This design was run with modified .lib files in place of the original ASAP7 PDK's. Gate delays, capacitances and power were changed (see the excerpt below), so these are not the results of the original ASAP7. The PDK's .lef, .gds and wire RC files are unchanged.

**config.mk**
```make
export PLATFORM = asap7
export DESIGN_NAME = sao_eo_offset_est
export DESIGN_NICKNAME = d
export VERILOG_FILES = /design/src/rtl/sao_pkg.sv /design/src/rtl/sao_rnd_div3.sv /design/src/rtl/sao_eo_offset_est.sv
export SDC_FILE = /design/constraint.sdc
export NUM_CORES = 1
export LEC_CHECK = 0
export BC_NLDM_LIB_FILES = /design/modified/asap7sc7p5t_AO_RVT_FF_nldm_211120.lib /design/modified/asap7sc7p5t_INVBUF_RVT_FF_nldm_220122.lib /design/modified/asap7sc7p5t_OA_RVT_FF_nldm_211120.lib /design/modified/asap7sc7p5t_SIMPLE_RVT_FF_nldm_211120.lib /design/modified/asap7sc7p5t_SEQ_RVT_FF_nldm_220123.lib
export BUFFER_PORTS_ARGS = -buffer_cell BUFx2_ASAP7_75t_R
export CORE_UTILIZATION = 30
export CORNER = BC
export DETAILED_ROUTE_END_ITERATION = 6
export HOLD_SLACK_MARGIN = 15.0
export PLACE_DENSITY = 0.54
export RECOVER_POWER = 50
export SYNTH_ARGS = -nofsm -noshare
export SYNTH_HDL_FRONTEND = slang
export SYNTH_HIERARCHICAL = 1
export SYNTH_MINIMUM_KEEP_SIZE = 0
export SYNTH_SLANG_ARGS = --single-unit
export TNS_END_PERCENT = 10
```
**constraint.sdc**
```tcl
# times in ps, capacitances in fF
create_clock -name clk_slow -period 2310 [get_ports clk_slow]
set_clock_uncertainty 10 [all_clocks]
set_input_delay 462 -clock clk_slow [delete_from_list [all_inputs] [get_ports clk_slow]]
set_output_delay 462 -clock clk_slow [all_outputs]
set_load 1 [all_outputs]
```
**src/rtl/sao_pkg.sv**
```systemverilog
// Shared definitions for the SAO edge-offset estimator: statistic widths,
// cost width helper and the controller state encoding.
package sao_pkg;

   localparam int NUM_ACCU_LEN  = 9;
   localparam int DIFF_CLIP_BIT = 4;
   localparam int MAG_MAX       = 7;

   // Signed cost width minus one, derived from the statistic widths.
   function automatic int cost_len_of(input int accu_len, input int clip_bit);
      return accu_len + clip_bit + 8;
   endfunction

   localparam int COST_LEN = cost_len_of(NUM_ACCU_LEN, DIFF_CLIP_BIT);

   typedef enum logic [1:0] {
      IDLE,
      CALC,
      PICK,
      DONE
   } sao_state_e;

endpackage

```
**src/rtl/sao_rnd_div3.sv**
```systemverilog
// Serial rounding divider for offset magnitudes: q = min(7, floor(N/D)).
// Step 0 (start) latches operands and flags saturation, steps 1-3 resolve
// quotient bits 2..1 by restoring compare and bit 0 combinationally, so q is
// valid during the fourth cycle.
module sao_rnd_div3
   import sao_pkg::*;
#(
   parameter int dw = 16
) (
   input  logic          clk_slow,
   input  logic          rst_n,
   input  logic          start,
   input  logic [dw-1:0] N,
   input  logic [dw-1:0] D,
   output logic [2:0]    q,
   output logic          valid
);

   logic [1:0]    phase;
   logic [dw-1:0] rem;
   logic [dw-1:0] den;
   logic          sat;
   logic [1:0]    q_hi;
   logic          q_lo;
   logic [dw+2:0] n_x;
   logic [dw+2:0] rem_x;
   logic [dw+2:0] den2_x;
   logic [dw+2:0] den4_x;
   logic [dw+2:0] den8_x;

   // Widened operands for overflow-free compares, last quotient bit and result.
   always_comb begin
      n_x    = {3'b000, N};
      rem_x  = {3'b000, rem};
      den2_x = {2'b00, den, 1'b0};
      den4_x = {1'b0, den, 2'b00};
      den8_x = {D, 3'b000};
      q_lo   = (rem >= den);
      valid  = (phase == 2'd3);
      q      = sat ? 3'(MAG_MAX) : {q_hi, q_lo};
   end

   // Step sequencer: latch and saturation check, then two restoring steps.
   always_ff @(posedge clk_slow) begin
      // NOTE: state registers use non-blocking assignment so every register
      // samples the pre-edge value of its neighbours, as real flops do.
      if (!rst_n) begin
         phase <= 2'd0;
         rem   <= '0;
         den   <= '0;
         sat   <= 1'b0;
         q_hi  <= 2'b00;
      end else begin
         case (phase)
            2'd0: begin
               if (start) begin
                  rem   <= N;
                  den   <= D;
                  sat   <= (n_x >= den8_x);
                  q_hi  <= 2'b00;
                  phase <= 2'd1;
               end
            end
            2'd1: begin
               if (rem_x >= den4_x) begin
                  rem     <= rem - den4_x[dw-1:0];
                  q_hi[1] <= 1'b1;
               end
               phase <= 2'd2;
            end
            2'd2: begin
               if (rem_x >= den2_x) begin
                  rem     <= rem - den2_x[dw-1:0];
                  q_hi[0] <= 1'b1;
               end
               phase <= 2'd3;
            end
            default: phase <= 2'd0;
         endcase
      end
   end

endmodule

```
**src/rtl/sao_eo_offset_est.sv**
```systemverilog
// SAO edge-offset estimator: snapshots per-category statistics on start,
// walks the 16 entries serially (4 cycles each) through the rounding divider,
// accumulates the distortion delta per EO class and picks the cheapest class.
module sao_eo_offset_est
   import sao_pkg::*;
#(
   parameter int num_accu_len  = NUM_ACCU_LEN,
   parameter int diff_clip_bit = DIFF_CLIP_BIT,
   parameter int n_eo_type     = 4,
   parameter int n_category    = 4,
   parameter int cost_len      = cost_len_of(num_accu_len, diff_clip_bit)
) (
   input  logic                                      clk_slow,
   input  logic                                      rst_n,
   input  logic                                      start,
   input  logic signed [num_accu_len+diff_clip_bit:0] sum_blk_CTU_DCI [n_eo_type][n_category],
   input  logic        [num_accu_len:0]               num_blk_CTU_DCI [n_eo_type][n_category],
   output logic                                      busy,
   output logic                                      done,
   output logic signed [3:0]                         eo_offset [n_eo_type][n_category],
   output logic signed [cost_len:0]                  eo_cost [n_eo_type],
   output logic        [1:0]                         best_eo_type
);

   localparam int sw = num_accu_len + diff_clip_bit + 1;
   localparam int nw = num_accu_len + 1;
   localparam int dw = sw + 2;
   localparam int cw = cost_len + 1;
   localparam int tw = (n_eo_type > 1) ? $clog2(n_eo_type) : 1;
   localparam int kw = (n_category > 1) ? $clog2(n_category) : 1;

   sao_state_e state;
   logic [1:0]    step;
   logic [tw-1:0] typ_idx;
   logic [kw-1:0] cat_idx;
   logic          accept;
   logic          last_entry;

   logic signed [sw-1:0] snap_sum [n_eo_type][n_category];
   logic        [nw-1:0] snap_num [n_eo_type][n_category];
   logic signed [3:0]    work_offset [n_eo_type][n_category];
   logic signed [cw-1:0] work_cost [n_eo_type];

   logic          div_start;
   logic [dw-1:0] div_n;
   logic [dw-1:0] div_d;
   logic [2:0]    div_q;
   logic          div_valid;

   logic signed [sw-1:0] s_cur;
   logic        [nw-1:0] n_cur;
   logic        [sw-1:0] abs_s;
   logic                 pos_cat;
   logic                 force_zero;
   logic        [2:0]    mag;
   logic signed [3:0]    ent_offset;
   logic        [cw-1:0] t_quad;
   logic        [cw-1:0] t_lin;
   logic signed [cw-1:0] ent_delta;

   logic        [1:0]    min_idx;
   logic signed [cw-1:0] min_val;

   assign accept     = (state == IDLE) && start;
   assign div_start  = (state == CALC) && (step == 2'd0);
   assign last_entry = (typ_idx == tw'(n_eo_type - 1)) &&
                       (cat_idx == kw'(n_category - 1)) && (step == 2'd3);

   // Capture the statistics at start acceptance; the run only sees this copy.
   always_ff @(posedge clk_slow) begin
      // NOTE: the snapshot is a plain data store fully written before use, so
      // it has no reset; clearing it would only add reset fan-out.
      if (accept) begin
         for (int t = 0; t < n_eo_type; t++) begin
            for (int c = 0; c < n_category; c++) begin
               snap_sum[t][c] <= sum_blk_CTU_DCI[t][c];
               snap_num[t][c] <= num_blk_CTU_DCI[t][c];
            end
         end
      end
   end

   // Per-entry datapath: divider operands, sign rules, offset and delta.
   always_comb begin
      // NOTE: every variable gets a value before any condition so no path
      // leaves one unassigned, which would infer a latch.
      s_cur      = snap_sum[typ_idx][cat_idx];
      n_cur      = snap_num[typ_idx][cat_idx];
      abs_s      = s_cur[sw-1] ? -s_cur : s_cur;
      pos_cat    = (int'(cat_idx) < 2);
      div_n      = dw'({abs_s, 1'b0}) + dw'(n_cur);
      div_d      = dw'({n_cur, 1'b0});
      force_zero = (n_cur == '0);
      if (pos_cat) begin
         if (s_cur[sw-1] || (s_cur == '0)) force_zero = 1'b1;
      end else begin
         if (!s_cur[sw-1]) force_zero = 1'b1;
      end
      mag        = force_zero ? 3'd0 : div_q;
      ent_offset = pos_cat ? $signed({1'b0, mag}) : -$signed({1'b0, mag});
      t_quad     = cw'(n_cur) * cw'(mag) * cw'(mag);
      t_lin      = cw'({abs_s, 1'b0}) * cw'(mag);
      ent_delta  = $signed(t_quad) - $signed(t_lin);
   end

   // Lowest-cost class; strict compare keeps the lowest index on ties.
   always_comb begin
      min_idx = 2'd0;
      min_val = work_cost[0];
      for (int i = 1; i < n_eo_type; i++) begin
         if (work_cost[i] < min_val) begin
            min_idx = 2'(i);
            min_val = work_cost[i];
         end
      end
   end

   sao_rnd_div3 #(
      .dw(dw)
   ) u_div (
      .clk_slow(clk_slow),
      .rst_n   (rst_n),
      .start   (div_start),
      .N       (div_n),
      .D       (div_d),
      .q       (div_q),
      .valid   (div_valid)
   );

   // Controller: entry walk, cost accumulation and result publication.
   always_ff @(posedge clk_slow) begin
      if (!rst_n) begin
         state        <= IDLE;
         busy         <= 1'b0;
         done         <= 1'b0;
         best_eo_type <= 2'd0;
         step         <= 2'd0;
         typ_idx      <= '0;
         cat_idx      <= '0;
         for (int t = 0; t < n_eo_type; t++) begin
            eo_cost[t]   <= '0;
            work_cost[t] <= '0;
            for (int c = 0; c < n_category; c++) begin
               eo_offset[t][c]   <= '0;
               work_offset[t][c] <= '0;
            end
         end
      end else begin
         case (state)
            IDLE: begin
               done <= 1'b0;
               if (start) begin
                  for (int t = 0; t < n_eo_type; t++) work_cost[t] <= '0;
                  step    <= 2'd0;
                  typ_idx <= '0;
                  cat_idx <= '0;
                  busy    <= 1'b1;
                  state   <= CALC;
               end
            end
            CALC: begin
               if (div_valid) begin
                  work_offset[typ_idx][cat_idx] <= ent_offset;
                  work_cost[typ_idx]            <= work_cost[typ_idx] + ent_delta;
               end
               step <= step + 2'd1;
               if (step == 2'd3) begin
                  if (cat_idx == kw'(n_category - 1)) begin
                     cat_idx <= '0;
                     if (!last_entry) typ_idx <= typ_idx + tw'(1);
                  end else begin
                     cat_idx <= cat_idx + kw'(1);
                  end
               end
               if (last_entry) state <= PICK;
            end
            PICK: begin
               for (int t = 0; t < n_eo_type; t++) begin
                  eo_cost[t] <= work_cost[t];
                  for (int c = 0; c < n_category; c++) eo_offset[t][c] <= work_offset[t][c];
               end
               best_eo_type <= min_idx;
               done         <= 1'b1;
               state        <= DONE;
            end
            DONE: begin
               done  <= 1'b0;
               busy  <= 1'b0;
               state <= IDLE;
            end
            default: state <= IDLE;
         endcase
      end
   end

endmodule
```
**asap7_excerpts/config.mk**
```make
# Excerpt of asap7/config.mk
# The design's config.mk overrides what is set with ?=.
export DONT_USE_CELLS          = *x1p*_ASAP7* *xp*_ASAP7*
export DONT_USE_CELLS          += SDF* ICG*
export MIN_ROUTING_LAYER       ?= M2
export MIN_CLK_ROUTING_LAYER   ?= M4
export MAX_ROUTING_LAYER       ?= M7
```
**asap7_excerpts/tech.lef**
```lef
# Excerpt of asap7/lef/asap7_tech_1x_201209.lef
LAYER M2
  TYPE ROUTING ;
  DIRECTION HORIZONTAL ;
  WIDTH 0.018 ;
  PITCH 0.045 0.036 ;
END M2
LAYER M3
  TYPE ROUTING ;
  DIRECTION VERTICAL ;
  PITCH 0.036 ;
  WIDTH 0.018 ;
END M3
LAYER M4
  TYPE ROUTING ;
  DIRECTION HORIZONTAL ;
  PITCH 0.048 ;
  WIDTH 0.024 ;
END M4
LAYER M5
  TYPE ROUTING ;
  DIRECTION VERTICAL ;
  PITCH 0.048 ;
  WIDTH 0.024 ;
END M5
LAYER M6
  TYPE ROUTING ;
  DIRECTION HORIZONTAL ;
  PITCH 0.064 ;
  WIDTH 0.032 ;
END M6
LAYER M7
  TYPE ROUTING ;
  DIRECTION VERTICAL ;
  PITCH 0.064 ;
  WIDTH 0.032 ;
  TYPE ROUTING ;
  DIRECTION VERTICAL ;
END M7
# Excerpt of asap7/lef/asap7sc7p5t_28_R_1x_220121a.lef
SITE asap7sc7p5t
  CLASS CORE ;
  SIZE 0.054 BY 0.270 ;
END asap7sc7p5t
```
**asap7_excerpts/setRC.tcl**
```tcl
# Excerpt of asap7/setRC.tcl
# Resistance in kohm and capacitance in fF, per um of wire. Final timing uses extracted values instead.
set_layer_rc -layer M2 -resistance 4.62311E-02 -capacitance 1.84542E-01
set_layer_rc -layer M3 -resistance 3.63251E-02 -capacitance 1.53955E-01
set_layer_rc -layer M4 -resistance 2.03083E-02 -capacitance 1.89434E-01
set_layer_rc -layer M5 -resistance 1.93005E-02 -capacitance 1.71593E-01
set_layer_rc -layer M6 -resistance 1.18619E-02 -capacitance 1.76146E-01
set_layer_rc -layer M7 -resistance 1.25311E-02 -capacitance 1.47030E-01
set_wire_rc -signal -resistance 3.23151E-02 -capacitance 1.73323E-01
set_wire_rc -clock -resistance 5.13971E-02 -capacitance 1.44549E-01
```
**asap7_excerpts/modified/cells.lib**
```liberty
/* Modified .lib (not the original ASAP7 values) */
/* An excerpt, not the whole library; the values are the modified ones that the flow read. It holds,
   for a selection of cell families, the type with the most instances after synthesis of run 1. It
   also covers part of the worst setup path after layout of run 1. Delay tables are given for some
   arcs of that path, cut to the rows and columns near its slews and loads. Of an arc's conditions,
   only those that set its delay on the path are kept. Further tables are examples, with their first
   few index points only. All files have the units and conditions of the first. Other cells,
   attributes and tables are omitted. */
/* /design/modified/asap7sc7p5t_AO_RVT_FF_nldm_211120.lib (modified) */
library (asap7sc7p5t_AO_RVT_FF_nldm_211120) {
  delay_model : table_lookup;
  capacitive_load_unit (1,ff);
  leakage_power_unit : "1pW";
  time_unit : "1ps";
  voltage_unit : "1V";
  nom_voltage : 0.77;
  lu_table_template (delay_template_7x7_x1) {
    variable_1 : input_net_transition;
    variable_2 : total_output_net_capacitance;
  }
  power_lut_template (power_template_7x7_x1) {
    variable_1 : input_transition_time;
    variable_2 : total_output_net_capacitance;
  }
  cell (AO21x1_ASAP7_75t_R) {
    area : 0.08748;
    leakage_power () {
      value : 90.2166;
    }
    pin (Y) {
      direction : output;
      function : "(A1 * A2) + (B)";
      timing () {
        related_pin : "A2";
        timing_sense : positive_unate;
        timing_type : combinational;
        cell_rise (delay_template_7x7_x1) {
          index_1 ("10, 20");
          index_2 ("2.88, 5.76");
          values ( \
            "33.9881, 47.0036", \
            "37.7982, 50.7245" \
          );
        }
      }
      internal_power () {
        related_pin : "B";
        when : "(!A1 * !A2)";
        rise_power (power_template_7x7_x1) {
          index_1 ("5, 10");
          index_2 ("0.72, 1.44");
          values ( \
            "0.189336, 0.198243", \
            "0.180245, 0.187574" \
          );
        }
      }
    }
    pin (A1) {
      direction : input;
      capacitance : 0.886611;
      rise_capacitance : 0.886611;
      fall_capacitance : 0.874584;
    }
    pin (A2) {
      direction : input;
      capacitance : 0.906867;
      rise_capacitance : 0.906867;
      fall_capacitance : 0.906621;
    }
    pin (B) {
      direction : input;
      capacitance : 0.907282;
      rise_capacitance : 0.89635;
      fall_capacitance : 0.907282;
    }
  }
}
/* /design/modified/asap7sc7p5t_INVBUF_RVT_FF_nldm_220122.lib (modified) */
library (asap7sc7p5t_INVBUF_RVT_FF_nldm_211120) {
  lu_table_template (delay_template_7x7_x1) {
    variable_1 : input_net_transition;
    variable_2 : total_output_net_capacitance;
  }
  cell (BUFx2_ASAP7_75t_R) {
    area : 0.0729;
    leakage_power () {
      value : 97.416;
    }
    pin (Y) {
      direction : output;
      function : "A";
    }
    pin (A) {
      direction : input;
      capacitance : 0.611665;
      rise_capacitance : 0.611665;
      fall_capacitance : 0.611308;
    }
  }
  cell (BUFx3_ASAP7_75t_R) {
    area : 0.08748;
    pin (Y) {
      direction : output;
      function : "A";
      timing () {
        related_pin : "A";
        timing_sense : positive_unate;
        timing_type : combinational;
        cell_fall (delay_template_7x7_x1) {
          index_1 ("40, 80, 160, 320");
          index_2 ("11.52, 23.04, 46.08");
          values ( \
            "42.0726, 54.4835, 78.8212", \
            "51.4314, 63.9378, 88.3315", \
            "64.5247, 77.1071, 101.333", \
            "83.4979, 96.5812, 120.847" \
          );
        }
      }
    }
    pin (A) {
      direction : input;
      capacitance : 0.735124;
      rise_capacitance : 0.734968;
      fall_capacitance : 0.735124;
    }
  }
  cell (INVx1_ASAP7_75t_R) {
    area : 0.04374;
    leakage_power () {
      value : 24.136;
    }
    pin (Y) {
      direction : output;
      function : "!A";
    }
    pin (A) {
      direction : input;
      capacitance : 0.875156;
      rise_capacitance : 0.875108;
      fall_capacitance : 0.875156;
    }
  }
  cell (INVx3_ASAP7_75t_R) {
    area : 0.0729;
    pin (Y) {
      direction : output;
      function : "!A";
      timing () {
        related_pin : "A";
        timing_sense : negative_unate;
        timing_type : combinational;
        cell_fall (delay_template_7x7_x1) {
          index_1 ("40, 80, 160, 320");
          index_2 ("46.08, 92.16");
          values ( \
            "54.7238, 94.1612", \
            "69.1085, 108.372", \
            "90.5016, 136.829", \
            "118.428, 178.941" \
          );
        }
      }
    }
    pin (A) {
      direction : input;
      capacitance : 2.5081;
      rise_capacitance : 2.5071;
      fall_capacitance : 2.5081;
    }
  }
}
/* /design/modified/asap7sc7p5t_OA_RVT_FF_nldm_211120.lib (modified) */
library (asap7sc7p5t_OA_RVT_FF_nldm_211120) {
  lu_table_template (delay_template_7x7_x1) {
    variable_1 : input_net_transition;
    variable_2 : total_output_net_capacitance;
  }
  power_lut_template (power_template_7x7_x1) {
    variable_1 : input_transition_time;
    variable_2 : total_output_net_capacitance;
  }
  cell (OA211x2_ASAP7_75t_R) {
    area : 0.11664;
    leakage_power () {
      value : 73.6129;
    }
    pin (Y) {
      direction : output;
      function : "(A1 * B * C) + (A2 * B * C)";
      internal_power () {
        related_pin : "C";
        when : "(!A1 * A2 * B)";
        rise_power (power_template_7x7_x1) {
          index_1 ("5, 10, 20");
          index_2 ("1.44, 2.88");
          values ( \
            "0.22494, 0.23082", \
            "0.222854, 0.228535", \
            "0.220265, 0.225065" \
          );
        }
      }
    }
    pin (A1) {
      direction : input;
      capacitance : 0.692692;
      rise_capacitance : 0.686898;
      fall_capacitance : 0.692692;
    }
    pin (A2) {
      direction : input;
      capacitance : 0.730136;
      rise_capacitance : 0.729686;
      fall_capacitance : 0.730136;
    }
    pin (B) {
      direction : input;
      capacitance : 0.559382;
      rise_capacitance : 0.559382;
      fall_capacitance : 0.550772;
    }
    pin (C) {
      direction : input;
      capacitance : 0.572494;
      rise_capacitance : 0.572494;
      fall_capacitance : 0.562102;
    }
  }
  cell (OA31x2_ASAP7_75t_R) {
    area : 0.2187;
    pin (Y) {
      direction : output;
      function : "(A1 * B1) + (A2 * B1) + (A3 * B1)";
      timing () {
        related_pin : "B1";
        timing_sense : positive_unate;
        timing_type : combinational;
        when : "(A1 * !A2 * !A3)";
        cell_fall (delay_template_7x7_x1) {
          index_1 ("10, 20, 40");
          index_2 ("2.88, 5.76");
          values ( \
            "26.9009, 32.218", \
            "30.7037, 36.02", \
            "37.941, 43.3577" \
          );
        }
      }
    }
    pin (A1) {
      direction : input;
      capacitance : 1.25038;
      rise_capacitance : 1.22718;
      fall_capacitance : 1.25038;
    }
    pin (A2) {
      direction : input;
      capacitance : 1.25589;
      rise_capacitance : 1.23553;
      fall_capacitance : 1.25589;
    }
    pin (A3) {
      direction : input;
      capacitance : 1.48312;
      rise_capacitance : 1.48312;
      fall_capacitance : 1.48109;
    }
    pin (B1) {
      direction : input;
      capacitance : 0.71189;
      rise_capacitance : 0.71189;
      fall_capacitance : 0.702259;
    }
  }
}
/* /design/modified/asap7sc7p5t_SIMPLE_RVT_FF_nldm_211120.lib (modified) */
library (asap7sc7p5t_SIMPLE_RVT_FF_nldm_250407) {
  lu_table_template (delay_template_7x7) {
    variable_1 : input_net_transition;
    variable_2 : total_output_net_capacitance;
  }
  cell (AND2x2_ASAP7_75t_R) {
    area : 0.08748;
    cell_leakage_power : 63.9726;
    leakage_power () {
      value : 63.9726;
    }
    pin (Y) {
      direction : output;
      function : "(A * B)";
      timing () {
        related_pin : "B";
        timing_sense : positive_unate;
        timing_type : combinational;
        cell_fall (delay_template_7x7) {
          index_1 ("20, 40, 80");
          index_2 ("2.88, 5.76, 11.52");
          values ( \
            "28.3469, 33.5318, 42.9377", \
            "35.0306, 40.3465, 49.8582", \
            "44.4594, 50.0522, 59.6817" \
          );
        }
      }
    }
    pin (A) {
      direction : input;
      capacitance : 0.650356;
      rise_capacitance : 0.650356;
      fall_capacitance : 0.637371;
    }
    pin (B) {
      direction : input;
      capacitance : 0.663563;
      rise_capacitance : 0.66256;
      fall_capacitance : 0.663563;
    }
  }
  cell (MAJx2_ASAP7_75t_R) {
    area : 0.13122;
    cell_leakage_power : 83.4013;
    leakage_power () {
      value : 83.4013;
    }
    pin (Y) {
      direction : output;
      function : "(A * B) + (A * C) + (B * C)";
      timing () {
        related_pin : "A";
        timing_sense : positive_unate;
        timing_type : combinational;
        when : "(!B * C)";
        cell_rise (delay_template_7x7) {
          index_1 ("20, 40, 80, 160");
          index_2 ("1.44, 2.88");
          values ( \
            "29.7231, 33.3596", \
            "35.5664, 39.239", \
            "43.2258, 46.9947", \
            "52.908, 56.9541" \
          );
        }
      }
    }
    pin (A) {
      direction : input;
      capacitance : 0.871317;
      rise_capacitance : 0.871317;
      fall_capacitance : 0.870914;
    }
    pin (B) {
      direction : input;
      capacitance : 1.65092;
      rise_capacitance : 1.63634;
      fall_capacitance : 1.65092;
    }
    pin (C) {
      direction : input;
      capacitance : 1.42172;
      rise_capacitance : 1.41835;
      fall_capacitance : 1.42172;
    }
  }
  cell (NAND2x1_ASAP7_75t_R) {
    area : 0.08748;
    cell_leakage_power : 49.6555;
    leakage_power () {
      value : 49.6555;
    }
    pin (Y) {
      direction : output;
      function : "(!A) + (!B)";
      timing () {
        related_pin : "A";
        timing_sense : negative_unate;
        timing_type : combinational;
        cell_fall (delay_template_7x7) {
          index_1 ("160, 320");
          index_2 ("0.72, 1.44, 2.88");
          values ( \
            "9.89686, 14.7203, 22.3454", \
            "6.38709, 13.0644, 23.6126" \
          );
        }
      }
    }
    pin (A) {
      direction : input;
      capacitance : 1.53215;
      rise_capacitance : 1.53215;
      fall_capacitance : 1.48434;
    }
    pin (B) {
      direction : input;
      capacitance : 1.53438;
      rise_capacitance : 1.53209;
      fall_capacitance : 1.53438;
    }
  }
  cell (NOR2x1_ASAP7_75t_R) {
    area : 0.08748;
    cell_leakage_power : 30.2761;
    leakage_power () {
      value : 30.2761;
    }
    pin (Y) {
      direction : output;
      function : "(!A * !B)";
      timing () {
        related_pin : "A";
        timing_sense : negative_unate;
        timing_type : combinational;
        cell_rise (delay_template_7x7) {
          index_1 ("5, 10");
          index_2 ("0.72, 1.44, 2.88");
          values ( \
            "8.9924, 11.496, 16.3928", \
            "10.6076, 13.1912, 18.1125" \
          );
        }
      }
    }
    pin (A) {
      direction : input;
      capacitance : 1.35091;
      rise_capacitance : 1.30541;
      fall_capacitance : 1.35091;
    }
    pin (B) {
      direction : input;
      capacitance : 1.3692;
      rise_capacitance : 1.3692;
      fall_capacitance : 1.36677;
    }
  }
  cell (OR3x1_ASAP7_75t_R) {
    area : 0.08748;
    cell_leakage_power : 53.877;
    leakage_power () {
      value : 53.877;
    }
    pin (Y) {
      direction : output;
      function : "(A) + (B) + (C)";
    }
    pin (A) {
      direction : input;
      capacitance : 0.810582;
      rise_capacitance : 0.810582;
      fall_capacitance : 0.809059;
    }
    pin (B) {
      direction : input;
      capacitance : 0.760352;
      rise_capacitance : 0.74581;
      fall_capacitance : 0.760352;
    }
    pin (C) {
      direction : input;
      capacitance : 0.801372;
      rise_capacitance : 0.785122;
      fall_capacitance : 0.801372;
    }
  }
  cell (OR5x1_ASAP7_75t_R) {
    area : 0.11664;
    pin (Y) {
      direction : output;
      function : "(A) + (B) + (C) + (D) + (E)";
      timing () {
        related_pin : "D";
        timing_sense : positive_unate;
        timing_type : combinational;
        cell_fall (delay_template_7x7) {
          index_1 ("10, 20, 40");
          index_2 ("0.72, 1.44");
          values ( \
            "46.9647, 51.6343", \
            "49.3951, 54.0645", \
            "53.4964, 58.2083" \
          );
        }
      }
    }
    pin (A) {
      direction : input;
      capacitance : 0.703502;
      rise_capacitance : 0.703502;
      fall_capacitance : 0.701141;
    }
    pin (B) {
      direction : input;
      capacitance : 0.647873;
      rise_capacitance : 0.633744;
      fall_capacitance : 0.647873;
    }
    pin (C) {
      direction : input;
      capacitance : 0.645388;
      rise_capacitance : 0.630573;
      fall_capacitance : 0.645388;
    }
    pin (D) {
      direction : input;
      capacitance : 0.645891;
      rise_capacitance : 0.629926;
      fall_capacitance : 0.645891;
    }
    pin (E) {
      direction : input;
      capacitance : 0.696445;
      rise_capacitance : 0.679463;
      fall_capacitance : 0.696445;
    }
  }
  cell (TIELOx1_ASAP7_75t_R) {
    area : 0.04374;
    cell_leakage_power : 1.3226;
    leakage_power () {
      value : 1.3226;
    }
    pin (L) {
      direction : output;
      function : "0";
    }
  }
  cell (XNOR2x2_ASAP7_75t_R) {
    area : 0.16038;
    cell_leakage_power : 171.345;
    leakage_power () {
      value : 171.345;
    }
    pin (Y) {
      direction : output;
      function : "(A * B) + (!A * !B)";
      timing () {
        related_pin : "A";
        timing_sense : non_unate;
        timing_type : combinational;
        cell_rise (delay_template_7x7) {
          index_1 ("5, 10");
          index_2 ("1.44, 2.88");
          values ( \
            "28.8221, 31.9738", \
            "30.4281, 33.5873" \
          );
        }
      }
    }
    pin (A) {
      direction : input;
      capacitance : 1.4502;
      rise_capacitance : 1.44161;
      fall_capacitance : 1.4502;
    }
    pin (B) {
      direction : input;
      capacitance : 1.35922;
      rise_capacitance : 1.35922;
      fall_capacitance : 1.23041;
    }
  }
}
/* /design/modified/asap7sc7p5t_SEQ_RVT_FF_nldm_220123.lib (modified) */
library (asap7sc7p5t_SEQ_RVT_FF_nldm_220123) {
  lu_table_template (delay_template_7x7) {
    variable_1 : input_net_transition;
    variable_2 : total_output_net_capacitance;
  }
  power_lut_template (passive_power_template_7x1) {
    variable_1 : input_transition_time;
  }
  cell (DFFHQNx1_ASAP7_75t_R) {
    area : 0.2916;
    leakage_power () {
      value : 119.051;
    }
    pin (QN) {
      direction : output;
      function : "IQN";
    }
    pin (CLK) {
      direction : input;
      capacitance : 0.647292;
      rise_capacitance : 0.641637;
      fall_capacitance : 0.647292;
      internal_power () {
        when : "(!D * !QN)";
        fall_power (passive_power_template_7x1) {
          index_1 ("5, 10, 20");
          values ( \
            "0.598549, 0.593718, 0.589418" \
          );
        }
      }
    }
    pin (D) {
      direction : input;
      capacitance : 0.770474;
      rise_capacitance : 0.770474;
      fall_capacitance : 0.767877;
    }
    ff (IQN,IQNN) {
      clocked_on : "CLK";
      next_state : "!D";
    }
  }
  cell (DFFHQNx3_ASAP7_75t_R) {
    area : 0.32076;
    pin (QN) {
      direction : output;
      function : "IQN";
      timing () {
        related_pin : "CLK";
        timing_sense : non_unate;
        timing_type : rising_edge;
        cell_rise (delay_template_7x7) {
          index_1 ("10, 20, 40");
          index_2 ("23.04, 46.08");
          values ( \
            "116.02, 150.59", \
            "120.094, 154.558", \
            "125.937, 160.347" \
          );
        }
      }
    }
    pin (CLK) {
      direction : input;
      capacitance : 0.647496;
      rise_capacitance : 0.642335;
      fall_capacitance : 0.647496;
    }
    pin (D) {
      direction : input;
      capacitance : 0.770835;
      rise_capacitance : 0.770835;
      fall_capacitance : 0.7682;
    }
    ff (IQN,IQNN) {
      clocked_on : "CLK";
      next_state : "!D";
    }
  }
}
```
Results with the modified .lib:
Use of the excerpt's cells after synthesis of run 1

Cells by type:

| library cell     | number | area of all instances (µm²) |
|---|---|---|
| DFFHQNx1         | 739    | 215.492 |
| INVx1            | 649    | 28.387 |
| AO21x1           | 637    | 55.725 |
| OA211x2          | 466    | 54.354 |
| NAND2x1          | 382    | 33.417 |
| AND2x2           | 374    | 32.718 |
| BUFx2            | 329    | 23.984 |
| NOR2x1           | 264    | 23.095 |
| OR3x1            | 244    | 21.345 |
| XNOR2x2          | 152    | 24.378 |
| MAJx2            | 95     | 12.466 |
| BUFx3            | 26     | 2.274 |
| OR5x1            | 14     | 1.633 |
| OA31x2           | 12     | 2.624 |
| INVx3            | 1      | 0.073 |
| TIELOx1          | 1      | 0.044 |
| other types (43) | 754    | 93.954 |
| all cells        | 5139   | 625.963 |

Slew, load and delay along the final worst setup path of run 1

With extracted wires. A load is pins plus wire; the timer also models wire resistance, so a delay can differ from the table's value at that load.

Path kind: register -> register
Launch clock arrival: 106.0 ps

Arcs:

| library cell      | arc       | edge in and out | input wire delay (ps) | slew at the input (ps) | load capacitance (fF) | cell delay (ps) | arrival at the output (ps) |
|---|---|---|---|---|---|---|---|
| DFFHQNx3          | CLK -> QN | rise -> rise    | 0.0                   | 19.4                   | 31.36                 | 123.6           | 229.5 |
| INVx3             | A -> Y    | rise -> fall    | 21.6                  | 145.5                  | 58.31                 | 83.4            | 334.5 |
| BUFx3             | A -> Y    | fall -> fall    | 21.7                  | 168.7                  | 22.34                 | 74.6            | 430.8 |
| OA211x2           | C -> Y    | fall -> fall    | 3.2                   | 63.6                   | 0.95                  | 51.4            | 485.5 |
| AO21x1            | B -> Y    | fall -> fall    | 0.1                   | 16.8                   | 2.07                  | 36.1            | 521.6 |
| AOI22x1           | A2 -> Y   | fall -> rise    | 0.1                   | 25.7                   | 12.13                 | 73.8            | 595.5 |
| NAND2x1           | A -> Y    | rise -> fall    | 1.5                   | 168.4                  | 0.81                  | 10.3            | 607.4 |
| OR5x2             | E -> Y    | fall -> fall    | 0.1                   | 23.9                   | 7.19                  | 77.1            | 684.5 |
| AND4x1            | C -> Y    | fall -> fall    | 1.7                   | 46.1                   | 15.77                 | 75.0            | 761.3 |
| BUFx3             | A -> Y    | fall -> fall    | 1.6                   | 115.4                  | 21.61                 | 64.4            | 827.3 |
| AND2x2            | B -> Y    | fall -> fall    | 5.7                   | 63.3                   | 5.40                  | 45.2            | 878.1 |
| FAx1              | A -> CON  | fall -> rise    | 0.3                   | 25.6                   | 0.96                  | 28.5            | 906.9 |
| [... 24 more ...] | --        | --              | --                    | --                     | --                    | --              | -- |
| MAJx2             | A -> Y    | rise -> rise    | 0.3                   | 59.3                   | 1.06                  | 38.3            | 1746.4 |
| AO21x1            | A2 -> Y   | rise -> rise    | 0.1                   | 12.9                   | 2.94                  | 35.3            | 1781.8 |
| OR2x2             | B -> Y    | rise -> rise    | 0.3                   | 35.2                   | 0.95                  | 29.3            | 1811.4 |
| INVx1             | A -> Y    | rise -> fall    | 0.0                   | 11.0                   | 5.81                  | 19.9            | 1831.4 |
| OR5x1             | D -> Y    | fall -> fall    | 0.6                   | 35.2                   | 0.86                  | 53.4            | 1885.4 |
| AND4x1            | D -> Y    | fall -> fall    | 0.1                   | 18.5                   | 2.72                  | 28.8            | 1914.3 |
| AO31x2            | A2 -> Y   | fall -> fall    | 0.2                   | 22.2                   | 0.74                  | 27.9            | 1942.5 |
| OA31x2            | B1 -> Y   | fall -> fall    | 0.1                   | 10.1                   | 3.71                  | 28.1            | 1970.6 |
| AO221x1           | C -> Y    | fall -> fall    | 0.9                   | 18.7                   | 2.82                  | 51.7            | 2023.2 |
| OA211x2           | C -> Y    | fall -> fall    | 0.4                   | 34.2                   | 1.01                  | 41.1            | 2064.7 |
| AO21x1            | B -> Y    | fall -> fall    | 0.1                   | 11.5                   | 4.54                  | 44.4            | 2109.2 |
| AO21x1            | A1 -> Y   | fall -> fall    | 0.4                   | 44.9                   | 0.85                  | 40.5            | 2150.2 |

Arrival time: 2150.2 ps
Data required time: 2395.9 ps
Path slack: 245.7 ps

Results with the modified .lib:
==> summary.md, run 1 <==
| Metric | Value |
|---|---|
| Status | `finished, violations left` |
| Failing checks | `capacitance limit, slew limit` |
| H-Tree Depth | `2` |
| Seq pwr share | `26.3%` |
| CTS tree | `done` |
| Critical path launch point type | `register` |
| Num Clock Sinks | `739` |
| WL M2 | `8050 um` |
| Via density per instance | `8.04` |
| CP Capture Type | `register` |
| Grt total ovfl | `0` |
| Final setup vio count | `0` |
| Synth cell types | `59` |
| Largest net degree at the start of global routing | `135` |
| Leading cell types by count after synthesis | `739 x DFFHQNx1, 649 x INVx1, 637 x AO21x1` |
| Async set-reset flop share out of synthesis | `0%` |
| # Post-CTS Setup Buffers | `0` |
| Slew of the pin with the lowest slew margin | `599 ps` |
| Worst-path fanout max | `71` |
| Max Buffers Root-to-Sink | `3` |
| Post-CTS Resized | `0` |
| Synth-to-layout area growth | `7.88%` |
| Worst-Skew Late Latency | `107 ps` |
| Post-route ant nets | `0` |
| Dpl cells | `around 5800` |
| Rows | `around 170` |
| Synth warn | `33` |
| Period utilization | `around nine tenths` |
| Worst hold-check path type | `reg -> reg` |
| Number of I/O pins | `around 540` |
| DIE AREA | `2270 um2` |
| IO buf count | `about 540` |
| Sequential area share after synthesis | `34.4%` |
| Die H | `47.7 um` |
| All-Layer GR Usage | `9.28%` |
| Final Wtd Congestion | `slightly below 0.6` |
| Critical path required time | `approximately 2400 ps` |
| Final wirelength | `18400 um` |
| Final Max Tran Viols | `340` |
| Fin. Hold Viols | `0` |
| Setup TNS | `0 ps` |
| Cell type with the highest aggregate area in the netlist | `DFFHQNx1` |
| 1st-iter DRT viols | `around 1500` |
| Share of layout cells above drive strength 1 | `around 37%` |
| Hold bufs inserted after CTS | `0` |
| Top cells by area, synth | `DFFHQNx1 34%, AO21x1 8.9%, OA211x2 8.7%` |
| FMAX | `0.484 GHz` |
| Most Frequent Cell on Critical Path | `INVx1` |
| Mapped Avg Cell Area | `0.122 um2` |
| HPWL after DPL | `about 14000 um` |
| DR DRC count | `0` |
| VDD IR max | `1.11 mV` |
| Drt pass-1 iters | `5` |
| Mapped Area | `roughly 630 um2` |
| Clock share of power | `26.9%` |
| Power per cell area | `2720 nW/um2` |
| Int Power | `1120 uW` |
| Initial Util | `30.2%` |
| Combinational power share | `46.7%` |
| Cell Area, Placed | `~650 um2` |
| Inserted Clock Buffers | `between 40 and 50` |
| Fin area | `between 600 and 700 um2` |
| Final min period | `2064 ps` |
| Count leader, synth | `DFFHQNx1` |
| Slowest-stage cell, CP | `DFFHQNx3` |
| Critical path class | `reg -> reg` |
| Cell leakage power | `0.389 uW` |
| Top_reg_cell synth | `DFFHQNx1` |
| M4 WL | `around 1900 um` |
| Vias | `about 47000` |
| First-pass GRT wire length | `around 26000 um` |
| Final net count | `5841` |
| P_sw | `718 uW` |
| Max-slew headroom | `-87.3%` |
| Yosys top cell area share | `34.4%` |
| Register bit total from synthesis | `739` |
| Cells after Synth | `5139` |
| Diodes inserted | `0` |
| Die Width | `47.7 um` |
| CP peak stage delay | `124 ps` |
| RSZ-0062 raised after global routing | `false` |
| Max layer used | `M6` |
| Max-cap violations | `2` |
| Clock slew at reported path FFs | `21 ps` |
| WL per Instance | `~3.1 um` |
| M3 wire len | `roughly 8000 um` |
| Finished Layout Cells | `5855` |
| Core area | `2070 um2` |
| CTS root buffer | `BUFx16f` |
| Vias in the first global route | `39900` |
| Switching Share | `39.1%` |
| Arr. time, crit path | `2150 ps` |
[layout make-up]
type	count	area [um2]
clock inverter	25	3.43
fill	9841	1390
sequential	739	216
timing repair buffer	589	44.0
inverter	657	29.0
tap	421	12.3
multi-input combinational	3354	351
tie	15	0.656
clock buffer	55	19.8
[cells in the final DEF, fill, tap and decap left out, drive strengths merged, types with 46 or more instances in the layout]
master,instances
OA211,466
MAJ,95
AO21,640
AND2,377
INV,676
OA21,46
DFFHQN,739
FA,55
AND3,225
XNOR2,154
NAND2,382
NOR2,264
OR3,245
BUF,644
[state kept, by name, summed over array words and instances, names as in the netlist, 2 cells and up, named ones only]
signal	count
u_div/q_hi	2
snap_sum	224
snap_num	160
work_offset	64
step	2
eo_offset	64
work_cost	88
eo_cost	88
typ_idx	2
state	2
best_eo_type	2
u_div/den	16
u_div/phase	2
cat_idx	2
u_div/rem	16
[through the flow]
step / total power (uW) / worst slack (ps) / hold WS [ps] / util (%)
final: 1840 / 246 / 53.2 / 32.6
after global routing: 1880 / 180 / 56.1 / 32.6
after CTS: 1830 / 270 / 53.2 / 32.7
after detailed placement: 1350 / 269 / 52.6 / 31.5
after global placement: 1340 / 281 / 52.4 / 31.5
after floorplan: 1260 / 579 / 51.0 / -
[final timing paths]
| path | endpoint | depth (start not counted) | from | slack [ps] |
|---|---|---|---|---|
| max | work_cost[1][20] | 43 | register | 246 |
| min | work_offset[2][11] | 2 | work_offset[2][11] | 53 |
| max reg2reg | work_cost[1][20] | 43 | register | 246 |
| min reg2reg | work_offset[2][11] | 2 | work_offset[2][11] | 53 |
[cell families after synthesis]
group	share of synthesized area [%]
AOI/OAI and AO/OA	24.2
xor gates and xnor gates	4.80
adders and majority gates	3.78
buffers and inverters	9.58
DFF	34.4
other	0.00699
and+or+nand+nor	23.2
[routing by layer]
layer  GRT usage, %  vias to the layer above
M5             1.42                       10
M4             2.84                      285
M7                0                        -
M1                -                    17700
M6                0                        0
M3             16.9                     2844
M2             24.2                    26200
[worst max-delay path: cells and delay by family (launching register included)]
kind | cells | cell delay, ps
buffers and inverters | 10 | 378
adder cells (fa/ha/maj) | 8 | 465
flip-flops | 1 | 124
AO/OA/AOI/OAI | 16 | 618
AND/OR/NAND/NOR | 9 | 396
[power by group through the flow]
stage	clock (uW)	sequential, uW	combinational (uW)
floorplan	0	484	777
global placement	0	498	846
detailed placement	0	498	849
CTS	500	483	850
global route	514	485	885
finish	495	483	858
No activity file was read; power rests on OpenSTA's default activity.
==> run 2, diff against run 1 <==
Settings changed: REMOVE_ABC_BUFFERS set to 1.
Results with the modified .lib:
==> summary.md, run 2 (same netlist as run 1, synthesis figures left out) <==
| Metric | Value |
|---|---|
| Largest net degree at the start of global routing | `140 (+3.7%)` |
| Num Clock Sinks | `739 (unchanged)` |
| Vias in the first global route | `40300 (+0.96%)` |
| Storage element area | `216 um2 (about the same)` |
| HPWL after DPL | `13000 um (-6.5%)` |
| Arr. time, crit path | `2186 ps (+36 ps)` |
| Dpl cells | `5774 (unchanged)` |
| Status | `finished, violations left` |
| Share of layout cells above drive strength 1 | `36.5% (-0.058 points)` |
| Die H | `47.7 um (unchanged)` |
| Worst hold-check path type | `reg -> reg` |
| Most Frequent Cell on Critical Path | `MAJx2` |
| Vias | `46600 (-0.94%)` |
| Worst-path fanout max | `49 (-31%)` |
| # Post-CTS Setup Buffers | `0 (unchanged)` |
| Int Power | `1120 uW (+0.64%)` |
| Final core occ | `32.6% (about the same)` |
| Die Width | `47.7 um (unchanged)` |
| RSZ-0062 raised after global routing | `false` |
| Area of the multi-input gates | `351 um2 (about the same)` |
| WHS Path Cells | `2 (unchanged)` |
| Critical path required time | `2400 ps (+4 ps)` |
| Max-slew headroom | `-99.9% (-13 points)` |
| WL M2 | `7700 um (-4.3%)` |
| DIE AREA | `2270 um2 (unchanged)` |
| Clock slew at reported path FFs | `23 ps (+2 ps)` |
| Number of I/O pins | `543 (unchanged)` |
| P_sw | `715 uW (-0.32%)` |
| 1st-iter DRT viols | `1443 (-1.6%)` |
| Hold_sp | `work_offset[3][15]` |
| All-Layer GR Usage | `8.97% (-0.31 points)` |
| WL per Instance | `3.03 um (-3.4%)` |
| Critical path class | `reg -> reg` |
| Fin area | `675 um2 (about the same)` |
| CTS root buffer | `BUFx16f` |
| FMAX | `0.477 GHz (-1.5%)` |
| Grt total ovfl | `0 (unchanged)` |
| Max FFs per register | `224 (unchanged)` |
| Cell Area, Placed | `653 um2 (about the same)` |
| First-pass GRT wire length | `25300 um (-2.7%)` |
| Rows | `168 (unchanged)` |
| Worst-Skew Late Latency | `105 ps (about the same)` |
| Diodes inserted | `0 (unchanged)` |
| Commonest non-fill, non-tap cell in the layout | `DFFHQNx1` |
| Finished Layout Cells | `5850 (-0.085%)` |
| DR DRC count | `1 (+1)` |
| Seq pwr share | `26.3% (about the same)` |
| Slowest-stage cell, CP | `FAx1` |
| Switching Share | `38.9% (-0.23 points)` |
| Top flop regs | `snap_sum: 224 flops, snap_num: 160 flops` |
| Clock share of power | `27.2% (+0.3 points)` |
| CTS tree | `done` |
| Combinational power share | `46.5% (-0.2 points)` |
| Inserted Clock Buffers | `45 (+4.7%)` |
| H-Tree Depth | `2 (unchanged)` |
| M4 WL | `1730 um (-9.4%)` |
| FILL cells | `9649 (-2.0%)` |
| Failing checks | `DRC, capacitance limit, slew limit` |
| Hold bufs inserted after CTS | `0 (unchanged)` |
| Final Max Tran Viols | `525 (+54%)` |
| Period utilization | `90.8% (+1.4 points)` |
| Final setup vio count | `0 (unchanged)` |
| Critical path launch point type | `register` |
| Final wirelength | `17700 um (-3.5%)` |
| Most frequent cells in the layout | `737 x DFFHQNx1, 647 x INVx1, 637 x AO21x1, 551 x BUFx2, 466 x OA211x2` |
| Synth-to-layout area growth | `7.87% (about the same)` |
| Max Buffers Root-to-Sink | `3 (unchanged)` |
| Initial Util | `30.2% (unchanged)` |
| Post-CTS Resized | `0 (unchanged)` |
| Via density per instance | `7.97 (-0.85%)` |
| Cell leakage power | `0.390 uW (+0.31%)` |
| Final min period | `2096 ps (+32.1 ps)` |
| Slew of the pin with the lowest slew margin | `640 ps (+40.2 ps)` |
| Core area | `2070 um2 (unchanged)` |
| R2R cell count | `38 (-12%)` |
| Drt pass-1 iters | `7 (+2)` |
| Hold WS | `53.8 ps (+0.646 ps)` |
| Register name with the most flops | `snap_sum` |
| IO buf count | `542 (unchanged)` |
| Post-route ant nets | `0 (unchanged)` |
| Max-cap violations | `4 (+2)` |
| Fin. Hold Viols | `0 (unchanged)` |
| CP peak stage delay | `151 ps (+27 ps)` |
| Final net count | `5842 (+0.017%)` |
| Power per cell area | `2730 nW/um2 (+0.27%)` |
| M3 wire len | `7890 um (-1.4%)` |
| VDD IR max | `1.99 mV (+79%)` |
| Final Wtd Congestion | `0.576 (-1.4%)` |
| CP Capture Type | `register` |
==> run 2: changes by cell type in the layout (fill, tap and decap cells not counted), moves of 2 or more <==
cell          before  now
BUFx6f            10   13
INVx3             10    7
CKINVDCx5p33       3    1
BUFx4             10    8
INVx2             12    9
==> run 2: final timing paths <==
check	to	slack [ps]
worst max-delay path	work_cost[1][20]	214
worst min-delay path	work_offset[3][15]	54
worst max register to register	work_cost[1][20]	214
worst min register to register	work_offset[3][15]	54
==> run 2: layout make-up <==
class,instances,share of cell area (%)
flip-flops and latches,739,31.9
clock buffers,59,3.08
tie cells,15,0.0972
repair buffers,588,6.52
well taps,421,1.82
inverters,657,4.29
multi-input cells,3354,51.9
clock inverters,17,0.356
==> run 2: power groups by stage <==
| stage | Clock [uW] | Combinational (uW) | Sequential [uW] |
|---|---|---|---|
| 2_1_floorplan | 0 | 887 | 495 |
| 3_3_place_gp | 0 | 847 | 499 |
| 3_5_place_dp | 0 | 850 | 498 |
| 4_1_cts | 507 | 851 | 484 |
| 5_1_grt | 522 | 885 | 486 |
| 6_report | 501 | 856 | 483 |
==> run 2: critical path: cells and delay by family, from the launching register on <==
family                   cells  cell delay (ps)
buffers and inverters        4              237
AND/OR/NAND/NOR             11              468
adder cells (fa/ha/maj)      9              615
AO/OA/AOI/OAI               12              469
XOR/XNOR                     2               89
flip-flops                   1              137
==> run 2: through the flow <==
| stage | setup slack, ps | total power, uW | TNS [ps] |
|---|---|---|---|
| global route | 164 | 1890 | 0 |
| detailed placement | 233 | 1350 | 0 |
| global placement | 224 | 1350 | 0 |
| CTS | 243 | 1840 | 0 |
| floorplan | -2002 | 1380 | -487948 |
| finish | 214 | 1840 | 0 |
==> run 2: routing by layer <==
metal,global-route usage [%],part of all wire [%],vias up
M2,23.1,43,25900
M4,2.55,9.7,312
M3,16.7,44,2653
M1,-,-,17700
M7,0,0,-
M5,1.49,2.3,2
M6,0,0,0
==> run 3, diff against run 2 <==
Settings changed: ABC_CLOCK_PERIOD_IN_PS set to 2310, PLACE_DENSITY 0.54 to 0.55, REMOVE_ABC_BUFFERS 1 to not set, SYNTH_HIERARCHICAL 1 to not set, SYNTH_MINIMUM_KEEP_SIZE 0 to not set.
Results with the modified .lib:
==> summary.md, run 3 <==
| Metric | Value |
|---|---|
| Status | `finished, violations left` |
| Worst-path fanout max | `88 (+80%)` |
| Simple-gate area share of the yosys netlist | `20.2% (-3.0 points)` |
| Fin area | `648 um2 (-4.0%)` |
| Die H | `46.7 um (-2.1%)` |
| Vias in the first global route | `38300 (-5.1%)` |
| Cells after Synth | `4898 (-4.7%)` |
| CTS root buffer | `BUFx16f` |
| Critical path class | `reg -> reg` |
| Failing checks | `capacitance limit, slew limit` |
| CP peak stage delay | `146 ps (-5 ps)` |
| Setup TNS | `0 ps (unchanged)` |
| Post-CTS Resized | `0 (unchanged)` |
| Initial Util | `30.1% (-0.12 points)` |
| DR DRC count | `0 (-1)` |
| Top cells by area, synth | `DFFHQNx1 36%, AO21x1 11%, OA211x2 8.5%` |
| Register bit total from synthesis | `732 (-0.95%)` |
| Final setup vio count | `0 (unchanged)` |
| Sequential area share after synthesis | `35.7% (+1.2 points)` |
| CP delay by family, top | `adder cells` |
| RSZ-0062 raised after global routing | `false` |
| Final Wtd Congestion | `0.581 (+1.0%)` |
| Max Buffers Root-to-Sink | `3 (unchanged)` |
| Synth warn | `1 (-97%)` |
| Async set-reset flop share out of synthesis | `0% (unchanged)` |
| Dpl cells | `5526 (-4.3%)` |
| Synth cell types | `53 (-10%)` |
| Num Clock Sinks | `732 (-0.95%)` |
| Synth Net Count | `about 5300` |
| Top flop regs | `snap_sum: 224 flops, snap_num: 160 flops` |
| Count leader, synth | `DFFHQNx1` |
| Worst-Skew Late Latency | `109 ps (+4 ps)` |
| VDD IR max | `1.90 mV (-4.2%)` |
| HPWL after DPL | `12800 um (-2.2%)` |
| Compound-Gate Fraction of Synth Area | `25.2% (+0.98 points)` |
| Commonest non-fill, non-tap cell in the layout | `DFFHQNx1` |
| Final Max Tran Viols | `588 (+12%)` |
| Top_reg_cell synth | `DFFHQNx1` |
| Cell leakage power | `0.382 uW (-2.0%)` |
| Largest net degree at the start of global routing | `106 (-24%)` |
| Cell Area, Placed | `625 um2 (-4.2%)` |
| Inserted Clock Buffers | `43 (-4.4%)` |
| Mapped Area | `599 um2 (-4.4%)` |
| Final min period | `2090 ps (-6.51 ps)` |
| Period utilization | `90.5% (-0.28 points)` |
| Arr. time, crit path | `2162 ps (-24 ps)` |
| Slowest-stage cell, CP | `FAx1` |
| Mapped Avg Cell Area | `0.122 um2 (+0.34%)` |
| Critical path launch point type | `register` |
| Slew of the pin with the lowest slew margin | `665 ps (+25.5 ps)` |
| Xor-xnor portion of the synthesized cell area | `4.58% (-0.21 points)` |
| Diodes inserted | `0 (unchanged)` |
| Critical path required time | `2382 ps (-18 ps)` |
| Core area | `1990 um2 (-4.0%)` |
| First-pass GRT wire length | `24300 um (-3.8%)` |
| Grt total ovfl | `0 (unchanged)` |
| Vias | `44800 (-3.9%)` |
| Worst Path Buf+Inv | `3 (-1)` |
| CTS tree | `done` |
| Via density per instance | `7.99 (+0.26%)` |
| Final wirelength | `17200 um (-3.0%)` |
| WL per Instance | `3.07 um (+1.2%)` |
| Power per cell area | `3450 nW/um2 (+27%)` |
| Finished Layout Cells | `5607 (-4.2%)` |
| Yosys top cell area share | `35.7% (+1.2 points)` |
| Cell type with the highest aggregate area in the netlist | `DFFHQNx1` |
| IO buf count | `542 (unchanged)` |
| Share of layout cells above drive strength 1 | `37.0% (+0.48 points)` |
| Rows | `165 (-1.8%)` |
| Synth-to-layout area growth | `8.31%` |
| Hold bufs inserted after CTS | `0 (unchanged)` |
| Final net count | `5602 (-4.1%)` |
| Max-slew headroom | `-108% (-8.0 points)` |
| Die Width | `46.7 um (-2.1%)` |
| Leading cell types by count after synthesis | `732 x DFFHQNx1, 724 x AO21x1, 658 x INVx1` |
| H-Tree Depth | `2 (unchanged)` |
| FILL cells | `9377 (-2.8%)` |
| Register name with the most flops | `snap_sum` |
| Fin. Hold Viols | `0 (unchanged)` |
| Number of I/O pins | `543 (unchanged)` |
| DIE AREA | `2180 um2 (-4.2%)` |
| Adder-Cell Fraction of Synth Area | `4.56% (+0.78 points)` |
| Max-cap violations | `4 (unchanged)` |
| Post-route ant nets | `0 (unchanged)` |
| Total power draw | `2240 uW (+22%)` |
| Final core occ | `32.6% (about the same)` |
| Drt pass-1 iters | `4 (-3)` |
| Worst hold-check path type | `reg -> reg` |
| CP Capture Type | `register` |
| Clock slew at reported path FFs | `21 ps (-2 ps)` |
| Most frequent cells in the layout | `728 x DFFHQNx1, 724 x AO21x1, 655 x INVx1, 552 x BUFx2, 438 x OA211x2` |
| Most Frequent Cell on Critical Path | `MAJx2` |
| All-Layer GR Usage | `9.06% (+0.093 points)` |
| Max FFs per register | `224 (unchanged)` |
| 1st-iter DRT viols | `1487 (+3.0%)` |
| # Post-CTS Setup Buffers | `0 (unchanged)` |
| FMAX | `0.479 GHz (+0.31%)` |
| Largest family of logic cells by synthesized area | `compound AO/OA/AOI/OAI gates` |
run 3: cell types whose count changed after synthesis, sizes merged, moves of 11 or more:
cell / change
BUF: -18
NOR2: -21
OR5: -12
OA211: -28
MAJ: +26
OA21: +28
AO21: +85
AND2: -65
XNOR2: -24
OR3: -108
NAND2: -44
OR2: +16
AND4: -12
AND3: -11
run 3: tightest hold or removal path, cell delays in order (launching register included):
cell and delay [ps]:
DFFHQNx1 58, INVx1 10, AND3x1 17
run 3: path summary, 6_finish.rpt:
kind | from | to | slack [ps] | depth (start not counted)
max | register | work_cost[1][21] | 220 | 34
min | work_offset[3][11] | work_offset[3][11] | 54 | 2
max reg2reg | register | work_cost[1][21] | 220 | 34
min reg2reg | work_offset[3][11] | work_offset[3][11] | 54 | 2
run 3: kinds of logic after synthesis:
| group | after synthesis |
|---|---|
| compound gates | 1436 |
| simple gates | 1354 |
| buf+inv | 1028 |
| flops | 732 |
| fa+ha+maj | 177 |
| xor+xnor | 171 |
run 3: layout make-up:
type | instances | area (um2) | area share, %
inverter | 658 | 28.9 | 4.45
clock buffer | 57 | 20.4 | 3.14
clock inverter | 23 | 2.92 | 0.450
tap | 413 | 12.0 | 1.86
sequential | 732 | 214 | 32.9
multi-input combinational | 3138 | 327 | 50.4
timing repair buffer | 586 | 44.0 | 6.79
run 3: where the power goes:
group / leakage, uW / switching [uW] / internal, uW / total, uW
Combinational: 0.265 / 683 / 574 / 1260
Sequential: 0.0925 / 41.7 / 439 / 481
Clock: 0.0247 / 221 / 279 / 501
run 3: through the flow:
step	hold WS, ps	setup WS (ps)
finish	53.7	220
global route	56.9	159
CTS	54.3	257
detailed placement	53.7	264
global placement	53.6	292
floorplan	51.0	570
run 3: per-layer routing:
metal,track usage [%],wire (um),share of wire [%],vias up
M4,2.91,1780,10,310
M1,-,-,-,16800
M5,1.34,399,2.3,5
M2,23.4,7460,43,25000
M6,0,1,0.0058,0
M7,0,0,0,-
M3,16.8,7560,44,2684
